$ cat src/rtl/uart_rx_fifo.sv
// UART receiver with a small first-word-fall-through receive FIFO.
// Define UART_RX_PARITY_EN to receive and check one parity bit per frame.
module uart_rx_fifo #(
  parameter int CLK_FREQ   = 125000000,
  parameter int BAUD_RATE  = 9600,
  parameter int DATA_BITS  = 8,
  parameter int FIFO_DEPTH = 4,
  parameter int PARITY_ODD = 0
) (
  input  logic                        clk,
  input  logic                        rst,
  input  logic                        rx_pin_in,
  output logic [DATA_BITS-1:0]        rx_data,
  output logic                        rx_valid,
  input  logic                        rx_ready,
  output logic                        frame_err,
  output logic                        parity_err,
  output logic                        overrun,
  output logic [$clog2(FIFO_DEPTH):0] fifo_count
);

  localparam int DIV  = CLK_FREQ / BAUD_RATE;
  localparam int HALF = DIV / 2;
  localparam int CW   = $clog2(DIV + 1);
  localparam int AW   = $clog2(FIFO_DEPTH);
  localparam int BW   = $clog2(DATA_BITS + 1);

  typedef enum logic [2:0] {
    IDLE,
    START,
    DATA,
`ifdef UART_RX_PARITY_EN
    PARITY,
`endif
    STOP,
    WAIT_HIGH
  } state_t;

  state_t               state, state_n;
  logic                 s1, s2, s3;
  logic                 fall, tick, last_bit;
  logic [CW-1:0]        cnt;
  logic [BW-1:0]        bit_idx;
  logic [DATA_BITS-1:0] shreg;
  logic                 par_bad;
  logic                 push, ferr_c, perr_c;
  logic [AW-1:0]        wr_ptr, rd_ptr;
  logic [DATA_BITS-1:0] mem [FIFO_DEPTH];
  logic                 full, pop, wr_en;

  // s3 is the previous synchronized sample, used only for edge detect
  always_ff @(posedge clk or posedge rst) begin
    if (rst) begin
      s1 <= 1'b1;
      s2 <= 1'b1;
      s3 <= 1'b1;
    end else begin
      s1 <= rx_pin_in;
      s2 <= s1;
      s3 <= s2;
    end
  end

  assign fall     = s3 & ~s2;
  assign last_bit = bit_idx == BW'(DATA_BITS - 1);

  always_comb begin
    tick = 1'b0;
    unique case (state)
      IDLE, WAIT_HIGH: tick = 1'b0;
      START:           tick = cnt == CW'(HALF - 1);
      default:         tick = cnt == CW'(DIV - 1);
    endcase
  end

  always_ff @(posedge clk or posedge rst) begin
    if (rst) state <= IDLE;
    else     state <= state_n;
  end

  always_comb begin
    state_n = state;
    unique case (state)
      IDLE:      if (fall) state_n = START;
      START:     if (tick) state_n = s2 ? IDLE : DATA;
`ifdef UART_RX_PARITY_EN
      DATA:      if (tick && last_bit) state_n = PARITY;
      PARITY:    if (tick) state_n = STOP;
`else
      DATA:      if (tick && last_bit) state_n = STOP;
`endif
      STOP:      if (tick) state_n = s2 ? IDLE : WAIT_HIGH;
      WAIT_HIGH: if (s2) state_n = IDLE;
      default:   state_n = IDLE;
    endcase
  end

  always_comb begin
    push   = (state == STOP) && tick && s2 && !par_bad;
    ferr_c = (state == STOP) && tick && !s2;
`ifdef UART_RX_PARITY_EN
    perr_c = (state == PARITY) && tick &&
             ((^shreg ^ s2) != 1'(PARITY_ODD));
`else
    perr_c = 1'b0;
`endif
  end

  always_ff @(posedge clk or posedge rst) begin
    if (rst) begin
      cnt     <= '0;
      bit_idx <= '0;
      shreg   <= '0;
    end else begin
      if (state == IDLE || state == WAIT_HIGH || tick) cnt <= '0;
      else cnt <= cnt + 1'b1;
      if (state == START) bit_idx <= '0;
      else if (state == DATA && tick) bit_idx <= bit_idx + 1'b1;
      if (state == DATA && tick) shreg <= {s2, shreg[DATA_BITS-1:1]};
    end
  end

`ifdef UART_RX_PARITY_EN
  // a bad parity bit poisons the word until the next start bit
  always_ff @(posedge clk or posedge rst) begin
    if (rst)                 par_bad <= 1'b0;
    else if (state == START) par_bad <= 1'b0;
    else if (perr_c)         par_bad <= 1'b1;
  end
`else
  assign par_bad = 1'b0;
`endif

  assign full     = fifo_count == (AW+1)'(FIFO_DEPTH);
  assign rx_valid = fifo_count != '0;
  assign pop      = rx_valid & rx_ready;
  assign wr_en    = push & (~full | pop);
  assign rx_data  = rx_valid ? mem[rd_ptr] : '0;

  always_ff @(posedge clk or posedge rst) begin
    if (rst) begin
      wr_ptr     <= '0;
      rd_ptr     <= '0;
      fifo_count <= '0;
      frame_err  <= 1'b0;
      parity_err <= 1'b0;
      overrun    <= 1'b0;
    end else begin
      if (wr_en) wr_ptr <= wr_ptr + 1'b1;
      if (pop)   rd_ptr <= rd_ptr + 1'b1;
      unique case ({wr_en, pop})
        2'b10:   fifo_count <= fifo_count + 1'b1;
        2'b01:   fifo_count <= fifo_count - 1'b1;
        default: fifo_count <= fifo_count;
      endcase
      frame_err  <= ferr_c;
      parity_err <= perr_c;
      overrun    <= push & full & ~pop;
    end
  end

  always_ff @(posedge clk) begin
    if (wr_en) mem[wr_ptr] <= shreg;
  end

endmodule

$ cat config.mk
export PLATFORM = asap7
export DESIGN_NAME = uart_rx_fifo
export DESIGN_NICKNAME = d
export VERILOG_FILES = /design/src/rtl/uart_rx_fifo.sv
export SDC_FILE = /design/constraint.sdc
export NUM_CORES = 1
export LEC_CHECK = 0
export ABC_AREA = 1
export BUFFER_PORTS_ARGS = -buffer_cell BUFx2_ASAP7_75t_R
export CAP_MARGIN = 20
export CORE_MARGIN = 1.5
export CORE_UTILIZATION = 55
export CORNER = TC
export DETAILED_ROUTE_END_ITERATION = 12
export GPL_TIMING_DRIVEN = 0
export PLACE_DENSITY = 0.81
export SYNTH_ARGS = -nofsm -noshare
export SYNTH_HDL_FRONTEND = slang
export SYNTH_SLANG_ARGS = --single-unit
$ cat constraint.sdc
# times in ps, capacitances in fF
create_clock -name clk -period 560 [get_ports clk]
set_input_delay 56 -clock clk [delete_from_list [all_inputs] [get_ports clk]]
set_output_delay 56 -clock clk [all_outputs]
set_load 3 [all_outputs]
==> impl_metrics.yaml, run 1 <==
worst_setup_path:
  path_cells: "BUFx2 > INVx1 > BUFx2 > AO21x1 > AO21x1 > AOI21x1 > BUFx2"
  endpoint_kind: "primary output"
  cp_common_cell: "BUFx2"
  worstReg2RegStart: "state[0]"
  r2r_slack_ps: 197
  rr_worst_depth: 11
  cp_max_fo: 10
  slowest_delay_ps: 62
  worstSetupStartpoint: "rd_ptr[1]"
  crit_arrival_ps: 322
  worstPathRequired_ps: 504
  criticalPathCategory: "register to primary output"
  crit_family: "buffers and inverters"
  r2r-end: "mem[1][1]"
  cpMaxStageDelayCell: "DFFASRHQNx1"
  critPathBufInv: 4
  critPathLaunchType: "register"
timing:
  min_period_ps: 378
  fmax_mhz: 2640
  fin_skew_ps: 7.06
  tightest_slew_ps: 102
  setup_tns_ps: 0
  setup_violations: 0
  finalCritPeriodShare_pct: 67.5
  rsz0062_at_grt: "no"
  timing.slew.headroom_pct: 68.3
  hold_viol_final: 0
  drv_slew: 0
synthesis:
  synth_comb_area_leader: "compound AO/OA/AOI/OAI gates"
  synth_async_sr_flop_share_pct: 56.2
  synthXorXnorAreaFrac_pct: 2.03
  synth_top_cell_area_share_pct: 28.1
  synth_cell_types: 31
  synth_ff_type: "DFFASRHQNx1"
  yosys_warnings: 1
  synthTopCellsByCount: "AO21x1 (80), OAI21x1 (47), DFFASRHQNx1 (41), INVx1 (39), DFFHQNx1 (32)"
  seq_area_frac_synth_pct: 44.9
  synth_top_area_cell: "DFFASRHQNx1"
  synthTopCellsByArea: "DFFASRHQNx1 (28%), DFFHQNx1 (17%), AO21x1 (13%), OAI21x1 (9.9%), NAND2x1 (4.0%)"
  synth.most_common_cell: "AO21x1"
  synthAdderAreaFrac_pct: 0
  synth_compound_area_share_pct: 26.8
  synth_area_um2: 55.4
  synth-simple-area-share_pct: 19.1
  syn_inst: 395
  synth.avg_cell_area_um2: 0.140
  ys_ff_latch: 73
placement:
  placed_cell_area_um2: 60.7
  place_congestion: 0.515
  dp_hpwl_um: 690
  place_inst: 525
  port_buffers: 17
floorplanning:
  die_y_um: 13.0
  ioPinCount: 19
  rows: 36
  die_w_um: 13.0
  core_um2: 97.1
  start_util_pct: 57.0
  dieArea_um2: 170
global_route:
  grt_pass1_wl_um: 1530
  grt_usage_pct: 6.97
  grt_overflow_total: 0
  grt_max_degree: 23
  grt_pass1_vias: 3258
clocking:
  clk_pin_slew_worst_paths_ps: 39
  ctsResizeCount: 0
  clk_latency_ps: 66
  htreeDepth: 3
  cts.sinks: 73
  cts_tree: "built"
  clock_path_buffers: 2
  numCtsBuffers: 9
  ctsRootBufferMaster: "BUFx2"
flow_run:
  max_cap_viol_count: 0
drt:
  vias: 3602
  ant_nets: 0
  drt_pass1_iterations: 3
  via_per_inst: 6.63
  detail_route.wl_per_cell_um: 1.67
  routed_wl_um: 909
  first_iter_violations: 99
  drc: 0
layout:
  fin_area_um2: 62.5
  drive_gt1_share_pct: 20.4
  n_fill_cell: 484
  multiInputGateArea_um2: 26.5
  syn2layout_area_growth_pct: 13.0
  regArea_um2: 24.9
  final_cells: 543
  diodes: 0
  nets: 470
power_and_ir_drop:
  p_leak_nw: 47.9
  pwr_density_cell_nw_per_um2: 7710
  peakVddDrop_v: 0.00261
hold_path:
  worst_hold_path_type: "input pin to async pin"
run_status:
  status: "complete, no violations"
-- where the power goes --
part / switching, mW / leakage [nW] / internal [mW]
Clock: 0.0558 / 1.98 / 0.0446
Sequential: 0.0154 / 13.1 / 0.146
Combinational: 0.128 / 32.8 / 0.0923
Total: 0.199 / 47.9 / 0.283
-- final cells by class --
type                    count  share of cell area [%]
well taps                  72                    3.36
flip-flops and latches     73                    39.8
inverters                  42                    3.10
clock inverters             3                   0.420
tie cells                  42                    2.94
multi-input cells         257                    42.4
clock buffers              13                    2.24
plain buffers              21                    3.10
repair buffers             20                    2.63
-- per-stage QoR --
stage / power (mW) / hold WS [ps] / worst slack (ps) / utilization [%]
global placement: 0.384 / 47.1 / 209 / 62.3
global route: 0.501 / 0.157 / 164 / 64.4
floorplan: 0.347 / 45.6 / 232 / -
detailed placement: 0.388 / 47.5 / 204 / 62.5
finish: 0.482 / 3.78 / 182 / 64.4
CTS: 0.485 / 2.41 / 180 / 64.4
-- cells in the final DEF (no fill, tap or decap), types with 2 or more instances in the layout --
master and instances:
AO21x1 80, OAI21x1 47, BUFx2 46, DFFASRHQNx1 41, TIEHIx1 41, INVx1 38, DFFHQNx1 32, NAND2x1 25
NOR2x1 25, AND3x1 15, AOI21x1 11, OA21x2 9, AND2x2 8, NAND2x2 7, XOR2x2 7, OR4x1 5
OR3x1 5, INVx3 3, BUFx6f 3, NAND3x1 3, NOR3x1 3, NAND3x2 2, INVx2 2, BUFx12f 2
BUFx4f 2
-- worst max-delay path by stage --
| stage | endpoint | slack [ps] | cells after the start |
|---|---|---|---|
| 2_1_floorplan | mem[2][0] | 232 | 12 |
| 3_3_place_gp | mem[1][5] | 209 | 11 |
| 3_5_place_dp | mem[3][6] | 204 | 11 |
| 4_1_cts | rx_data[5] | 180 | 7 |
| 5_1_grt | rx_data[6] | 164 | 7 |
| 6_report | rx_data[5] | 182 | 7 |
-- registers in the layout, indices dropped and copies added, names as in the netlist, 2 cells and up --
register / cells
mem: 32
cnt: 14
shreg: 8
bit_idx: 4
fifo_count: 3
state: 3
rd_ptr: 2
wr_ptr: 2
-- kinds of logic (layout without fill, tap and decap cells) --
logic type	count (synthesis)	after routing
AO/OA/AOI/OAI	148	148
XOR/XNOR	7	7
buffers and inverters	63	99
flip-flops	73	73
other	2	42
AND/OR/NAND/NOR	102	102
-- layer usage --
layer	wire length, um	GRT usage, %	part of all wire (%)	vias up
M4	74	1.75	8.1	18
M1	-	-	-	1415
M6	0	0	0	0
M5	18	1.88	2.0	0
M3	465	14.2	51	189
M2	350	16.2	39	1980
M7	0	0	0	-
-- timing repair --
item | in CTS | in global routing
hold endpoints to repair | 1 | 0
hold buffers | 2 | 0
setup buffers | 0 | 0
No activity file was read; power rests on OpenSTA's default activity.
==> run 2: changes to the inputs <==
--- a/config.mk
+++ b/config.mk
@@ -13,7 +13,7 @@
 export CORNER = TC
 export DETAILED_ROUTE_END_ITERATION = 12
 export GPL_TIMING_DRIVEN = 0
-export PLACE_DENSITY = 0.81
+export PLACE_DENSITY = 0.83
 export SYNTH_ARGS = -nofsm -noshare
 export SYNTH_HDL_FRONTEND = slang
 export SYNTH_SLANG_ARGS = --single-unit
==> constraint.sdc (replaced) <==
# times in ps, capacitances in fF
create_clock -name clk -period 340 [get_ports clk]
set_input_delay 34 -clock clk [delete_from_list [all_inputs] [get_ports clk]]
set_output_delay 34 -clock clk [all_outputs]
set_load 3 [all_outputs]
==> run 2 against run 1 <==
  * Core utilization up 2.1 points
  * Sequential share of layout area down 1.2 points
  * Global-route usage up 0.38 points
  * Count of clock-buffer cells in the layout down 1
  * Die area unchanged
  * Register-to-register slack worse by 190 ps
  * First-iteration DRC count down 26%
  * Routed wire length up 5.8%
  * Final cell count up 3.3%
  * Critical path type is now register to register
==> impl_metrics.yaml, run 2 (synthesis results as in run 1) <==
clocking:
  htreeDepth: 3
  cts.sinks: 73
  clock_path_buffers: 2
  cts_tree: "built"
  clk_latency_ps: 65
  ctsRootBufferMaster: "BUFx2"
  clk_pin_slew_worst_paths_ps: 39
  numCtsBuffers: 9
floorplanning:
  dieArea_um2: 170
  die_w_um: 13.0
  start_util_pct: 57.0
  ioPinCount: 19
  core_um2: 97.1
  die_y_um: 13.0
  rows: 36
global_route:
  grt_max_degree: 27
  grt_usage_pct: 7.34
  grt_pass1_vias: 3564
  grt_pass1_wl_um: 1640
  grt_overflow_total: 0
timing:
  min_period_ps: 329
  finalCritPeriodShare_pct: 96.7
  hold_viol_final: 0
  setup_violations: 0
  fmax_mhz: 3040
  tightest_slew_ps: 87.8
  drv_slew: 0
  rsz0062_at_grt: "no"
  fin_skew_ps: 6.16
  timing.slew.headroom_pct: 72.6
worst_setup_path:
  cp_common_cell: "NAND2x2"
  worstReg2RegStart: "state[0]"
  criticalPathCategory: "register to register"
  rr_worst_depth: 11
  crit_family: "flip-flops"
  critPathBufInv: 3
  cp_max_fo: 4
  worstPathRequired_ps: 389
  crit_arrival_ps: 377
  worst-path-stages: 11
  slowest_delay_ps: 83
  worstSetupStartpoint: "state[0]"
  r2r_slack_ps: 11
  r2r-end: "fifo_count[0]"
  critPathLaunchType: "register"
  endpoint_kind: "register"
  cpMaxStageDelayCell: "DFFASRHQNx1"
  path_cells: "BUFx6f > NAND2x2 > NAND2x2 > NOR3x2 > NAND2x2 > NOR2x2 > BUFx3 > AOI21x1 > INVx1 > OAI21x1 > XOR2x2"
layout:
  fin_area_um2: 64.6
  multiInputGateArea_um2: 26.7
  largest_reg_flops: 32
  n_fill_cell: 453
  reg.largest.list: "mem x32, cnt x14, shreg x8"
  diodes: 0
  mostFrequentLayoutCells: "AO21x1 (80), OAI21x1 (47), BUFx2 (46)"
  nets: 488
  syn2layout_area_growth_pct: 16.6
  mostFrequentLayoutCell: "AO21x1"
  drive_gt1_share_pct: 24.1
  regMostFlops: "mem"
  final_cells: 561
  regArea_um2: 24.9
drt:
  wl_m2_um: 352
  drc: 0
  first_iter_violations: 73
  drt_pass1_iterations: 3
  routed_wl_um: 962
  wl_m4_um: 85
  vias: 3707
  detail_route.wl_per_cell_um: 1.71
  ant_nets: 0
  m3WireLength_um: 505
  via_per_inst: 6.61
placement:
  placed_cell_area_um2: 60.8
  dp_hpwl_um: 706
  place_inst: 525
  port_buffers: 17
  place_congestion: 0.517
power_and_ir_drop:
  pwr_density_cell_nw_per_um2: 12600
  peakVddDrop_v: 0.00439
  p_leak_nw: 51.9
  power.total_uw: 813
hold_path:
  hold_start: "rx_ready"
  hold_depth: 4
  min_to: "overrun"
  worst_hold_path_type: "input pin to register"
flow_run:
  max_cap_viol_count: 0
run_status:
  status: "complete, no violations"
-- run 2: cell type report --
cell class	count	share of cell area, %
Clock buffer	12	1.87
Timing Repair Buffer	39	5.33
Multi-Input combinational cell	257	41.4
Tie cell	42	2.85
Buffer	20	3.09
Clock inverter	4	0.632
Sequential cell	73	38.5
Tap cell	72	3.25
Inverter	42	3.05
-- run 2: worst max-delay path by stage --
stage | endpoint | slack (ps)
2_1_floorplan | mem[2][0] | 12
3_3_place_gp | mem[1][4] | -12
3_5_place_dp | mem[0][1] | -18
4_1_cts | mem[0][1] | 6
5_1_grt | rx_data[6] | 0.5
6_report | fifo_count[0] | 11
-- run 2: stage by stage --
step | setup TNS (ps) | utilization (%) | hold slack [ps] | setup WS, ps
after global placement | -294 | 62.3 | 39.6 | -11.5
after floorplan | 0 | - | 23.6 | 11.7
after CTS | 0 | 65.3 | 4.77 | 6.14
final | 0 | 66.5 | 7.27 | 11.3
after global routing | 0 | 66.5 | 2.14 | 0.464
after detailed placement | -492 | 62.6 | 39.6 | -17.9
-- run 2: per-layer routing --
| metal | track usage (%) | vias up | share of wire (%) |
|---|---|---|---|
| M1 | - | 1448 | - |
| M2 | 16.8 | 2042 | 37 |
| M3 | 15.4 | 195 | 52 |
| M4 | 1.61 | 22 | 8.8 |
| M5 | 1.92 | 0 | 1.9 |
| M6 | 0 | 0 | 0 |
| M7 | 0 | - | 0 |
-- run 2: what timing repair did --
action,4_1_cts,5_1_grt
cloned,0,0
hold buffers,5,0
endpoints found under the setup margin,47,38
gates resized for setup,2,4
setup buffers,7,9
hold endpoints to repair,16,0
pin swaps,1,7
-- run 2: report_power, final --
group | leakage (nW) | switching [mW] | internal (mW)
Sequential | 13.1 | 0.0233 | 0.240
Clock | 1.91 | 0.0968 | 0.0657
Combinational | 36.8 | 0.221 | 0.166
-- run 2: worst reg2reg max path, stage by stage (launching register included) --
cell	delay (ps)
DFFASRHQNx1	83
BUFx6f	29
NAND2x2	22
NAND2x2	15
NOR3x2	18
NAND2x2	13
NOR2x2	17
BUFx3	25
AOI21x1	17
INVx1	17
OAI21x1	20
XOR2x2	38
==> run 3: changes to the inputs <==
--- a/config.mk
+++ b/config.mk
@@ -13,7 +13,7 @@
 export CORNER = TC
 export DETAILED_ROUTE_END_ITERATION = 12
 export GPL_TIMING_DRIVEN = 0
-export PLACE_DENSITY = 0.83
+export PLACE_DENSITY_LB_ADDON = 0.12
 export SYNTH_ARGS = -nofsm -noshare
 export SYNTH_HDL_FRONTEND = slang
 export SYNTH_SLANG_ARGS = --single-unit
==> run 3 against run 2 <==
  * Critical path depth stayed put
  * Clock skew is 1.4 ps higher
  * Die area stayed put
  * Critical endpoint is now mem[0][1]
  * Largest cell class unchanged
==> impl_metrics.yaml, run 3 (synthesis results as in run 1) <==
clocking:
  numCtsBuffers: 9
  htreeDepth: 3
  cts_tree: "built"
  cts.sinks: 73
  clk_latency_ps: 66
  ctsRootBufferMaster: "BUFx2"
  clk_pin_slew_worst_paths_ps: 41
  clock_path_buffers: 2
worst_setup_path:
  cpMaxStageDelayCell: "DFFASRHQNx1"
  path_cells: "NOR2x1 > NAND2x2 > NOR3x2 > NAND2x2 > NOR2x2 > NAND3x2 > INVx4 > BUFx12f > BUFx12f > AO21x1 > OAI21x1"
  criticalPathCategory: "register to register"
  endpoint_kind: "register"
  cp_max_fo: 10
  worstSetupStartpoint: "cnt[0]"
  rr_worst_depth: 11
  crit_arrival_ps: 380
  slowest_delay_ps: 88
  critPathLaunchType: "register"
  worstPathRequired_ps: 390
  worstReg2RegStart: "cnt[0]"
drt:
  detail_route.wl_per_cell_um: 1.69
  wl_m2_um: 352
  m3WireLength_um: 514
  wl_m4_um: 59
  via_per_inst: 6.47
  ant_nets: 0
  first_iter_violations: 95
  drc: 0
  vias: 3614
  drt_pass1_iterations: 2
  routed_wl_um: 944
timing:
  drv_slew: 0
  rsz0062_at_grt: "yes"
  min_period_ps: 330
  fin_skew_ps: 7.58
  timing.slew.headroom_pct: 71.8
  finalCritPeriodShare_pct: 97.1
  hold_viol_final: 0
  tightest_slew_ps: 90.2
  fmax_mhz: 3030
  setup_violations: 0
  fin_ws_ps: 9.96
floorplanning:
  start_util_pct: 57.0
  rows: 36
  ioPinCount: 19
  die_y_um: 13.0
  die_w_um: 13.0
  dieArea_um2: 170
  core_um2: 97.1
placement:
  place_congestion: 0.543
  placed_cell_area_um2: 60.8
  port_buffers: 17
  dp_hpwl_um: 693
  dp_slack_ps: -14.8
layout:
  syn2layout_area_growth_pct: 15.4
  largest_reg_flops: 32
  reg.largest.list: "mem x32, cnt x14, shreg x8"
  mostFrequentLayoutCells: "AO21x1 (80), OAI21x1 (47), BUFx2 (47)"
  mostFrequentLayoutCell: "AO21x1"
  fin_area_um2: 63.9
  regMostFlops: "mem"
  diodes: 0
  nets: 486
  n_fill_cell: 530
  drive_gt1_share_pct: 23.6
global_route:
  grt_pass1_wl_um: 1560
  grt_pass1_vias: 3346
  use_m2_pct: 15.0
  grt_max_degree: 25
  grt_overflow_total: 0
  m4_usage_pct: 1.49
  top_usage_layer: "M3"
  grt_usage_pct: 7.09
  m3_usage_pct: 15.8
hold_path:
  hold_start: "rx_ready"
  worst_hold_path_type: "input pin to register"
  hold_depth: 4
run_status:
  status: "complete, no violations"
power_and_ir_drop:
  pwr_density_cell_nw_per_um2: 12400
  p_leak_nw: 50.4
  peakVddDrop_v: 0.00460
flow_run:
  max_cap_viol_count: 0
run 3: layer usage:
layer	part of all wire, %	vias to the layer above
M2	37	2015
M4	6.3	22
M7	0	-
M5	1.8	0
M1	-	1445
M3	54	132
M6	0	0
run 3: critical path, delay by kind of cell (launching register included):
kind | cells | cell delay, ps
AND/OR/NAND/NOR | 6 | 132
flip-flops | 1 | 88
buffers and inverters | 3 | 54
AO/OA/AOI/OAI | 2 | 34
run 3: path summary, 6_finish.rpt:
check	end	slack [ps]
max in group asynchronous	s3	239
min	overrun	9
min reg2reg	s2	45
max	mem[0][1]	10
max reg2reg	mem[0][1]	10
min in group asynchronous	wr_ptr[0]	12
run 3: report_power, final:
part           switching [mW]  internal (mW)  total, mW
logic                   0.219          0.173      0.392
registers              0.0230          0.240      0.263
clock network          0.0971         0.0385      0.136
total                   0.339          0.451      0.791
run 3: layout make-up:
type / instances / area (um^2) / share of cell area [%]
Buffer: 20 / 2.00 / 3.13
Tie cell: 42 / 1.84 / 2.88
Clock buffer: 10 / 0.729 / 1.14
Multi-Input combinational cell: 257 / 26.6 / 41.6
Inverter: 42 / 1.98 / 3.10
Clock inverter: 6 / 0.525 / 0.822
Sequential cell: 73 / 24.9 / 38.9
Tap cell: 72 / 2.10 / 3.29
Timing Repair Buffer: 37 / 3.24 / 5.07
run 3: metrics by stage:
stage / setup TNS, ps / hold WS, ps / util (%) / instances / total power [mW]
finish: 0 / 9.43 / 65.8 / 559 / 0.791
global route: -4.60 / 4.64 / 65.8 / 559 / 0.823
CTS: 0 / 6.51 / 64.7 / 550 / 0.775
detailed placement: -367 / 39.5 / 62.6 / 525 / 0.637
global placement: -294 / 39.5 / 62.3 / 524 / 0.633
floorplan: 0 / 23.6 / - / 435 / 0.571
run 3: what timing repair did:
item                                    CTS  global route
pin swaps                                 1             2
hold buffers                              5             0
resized for setup                         1             6
endpoints found under the setup margin   50            39
setup buffers                             5             9
endpoints found under the hold margin    18             0
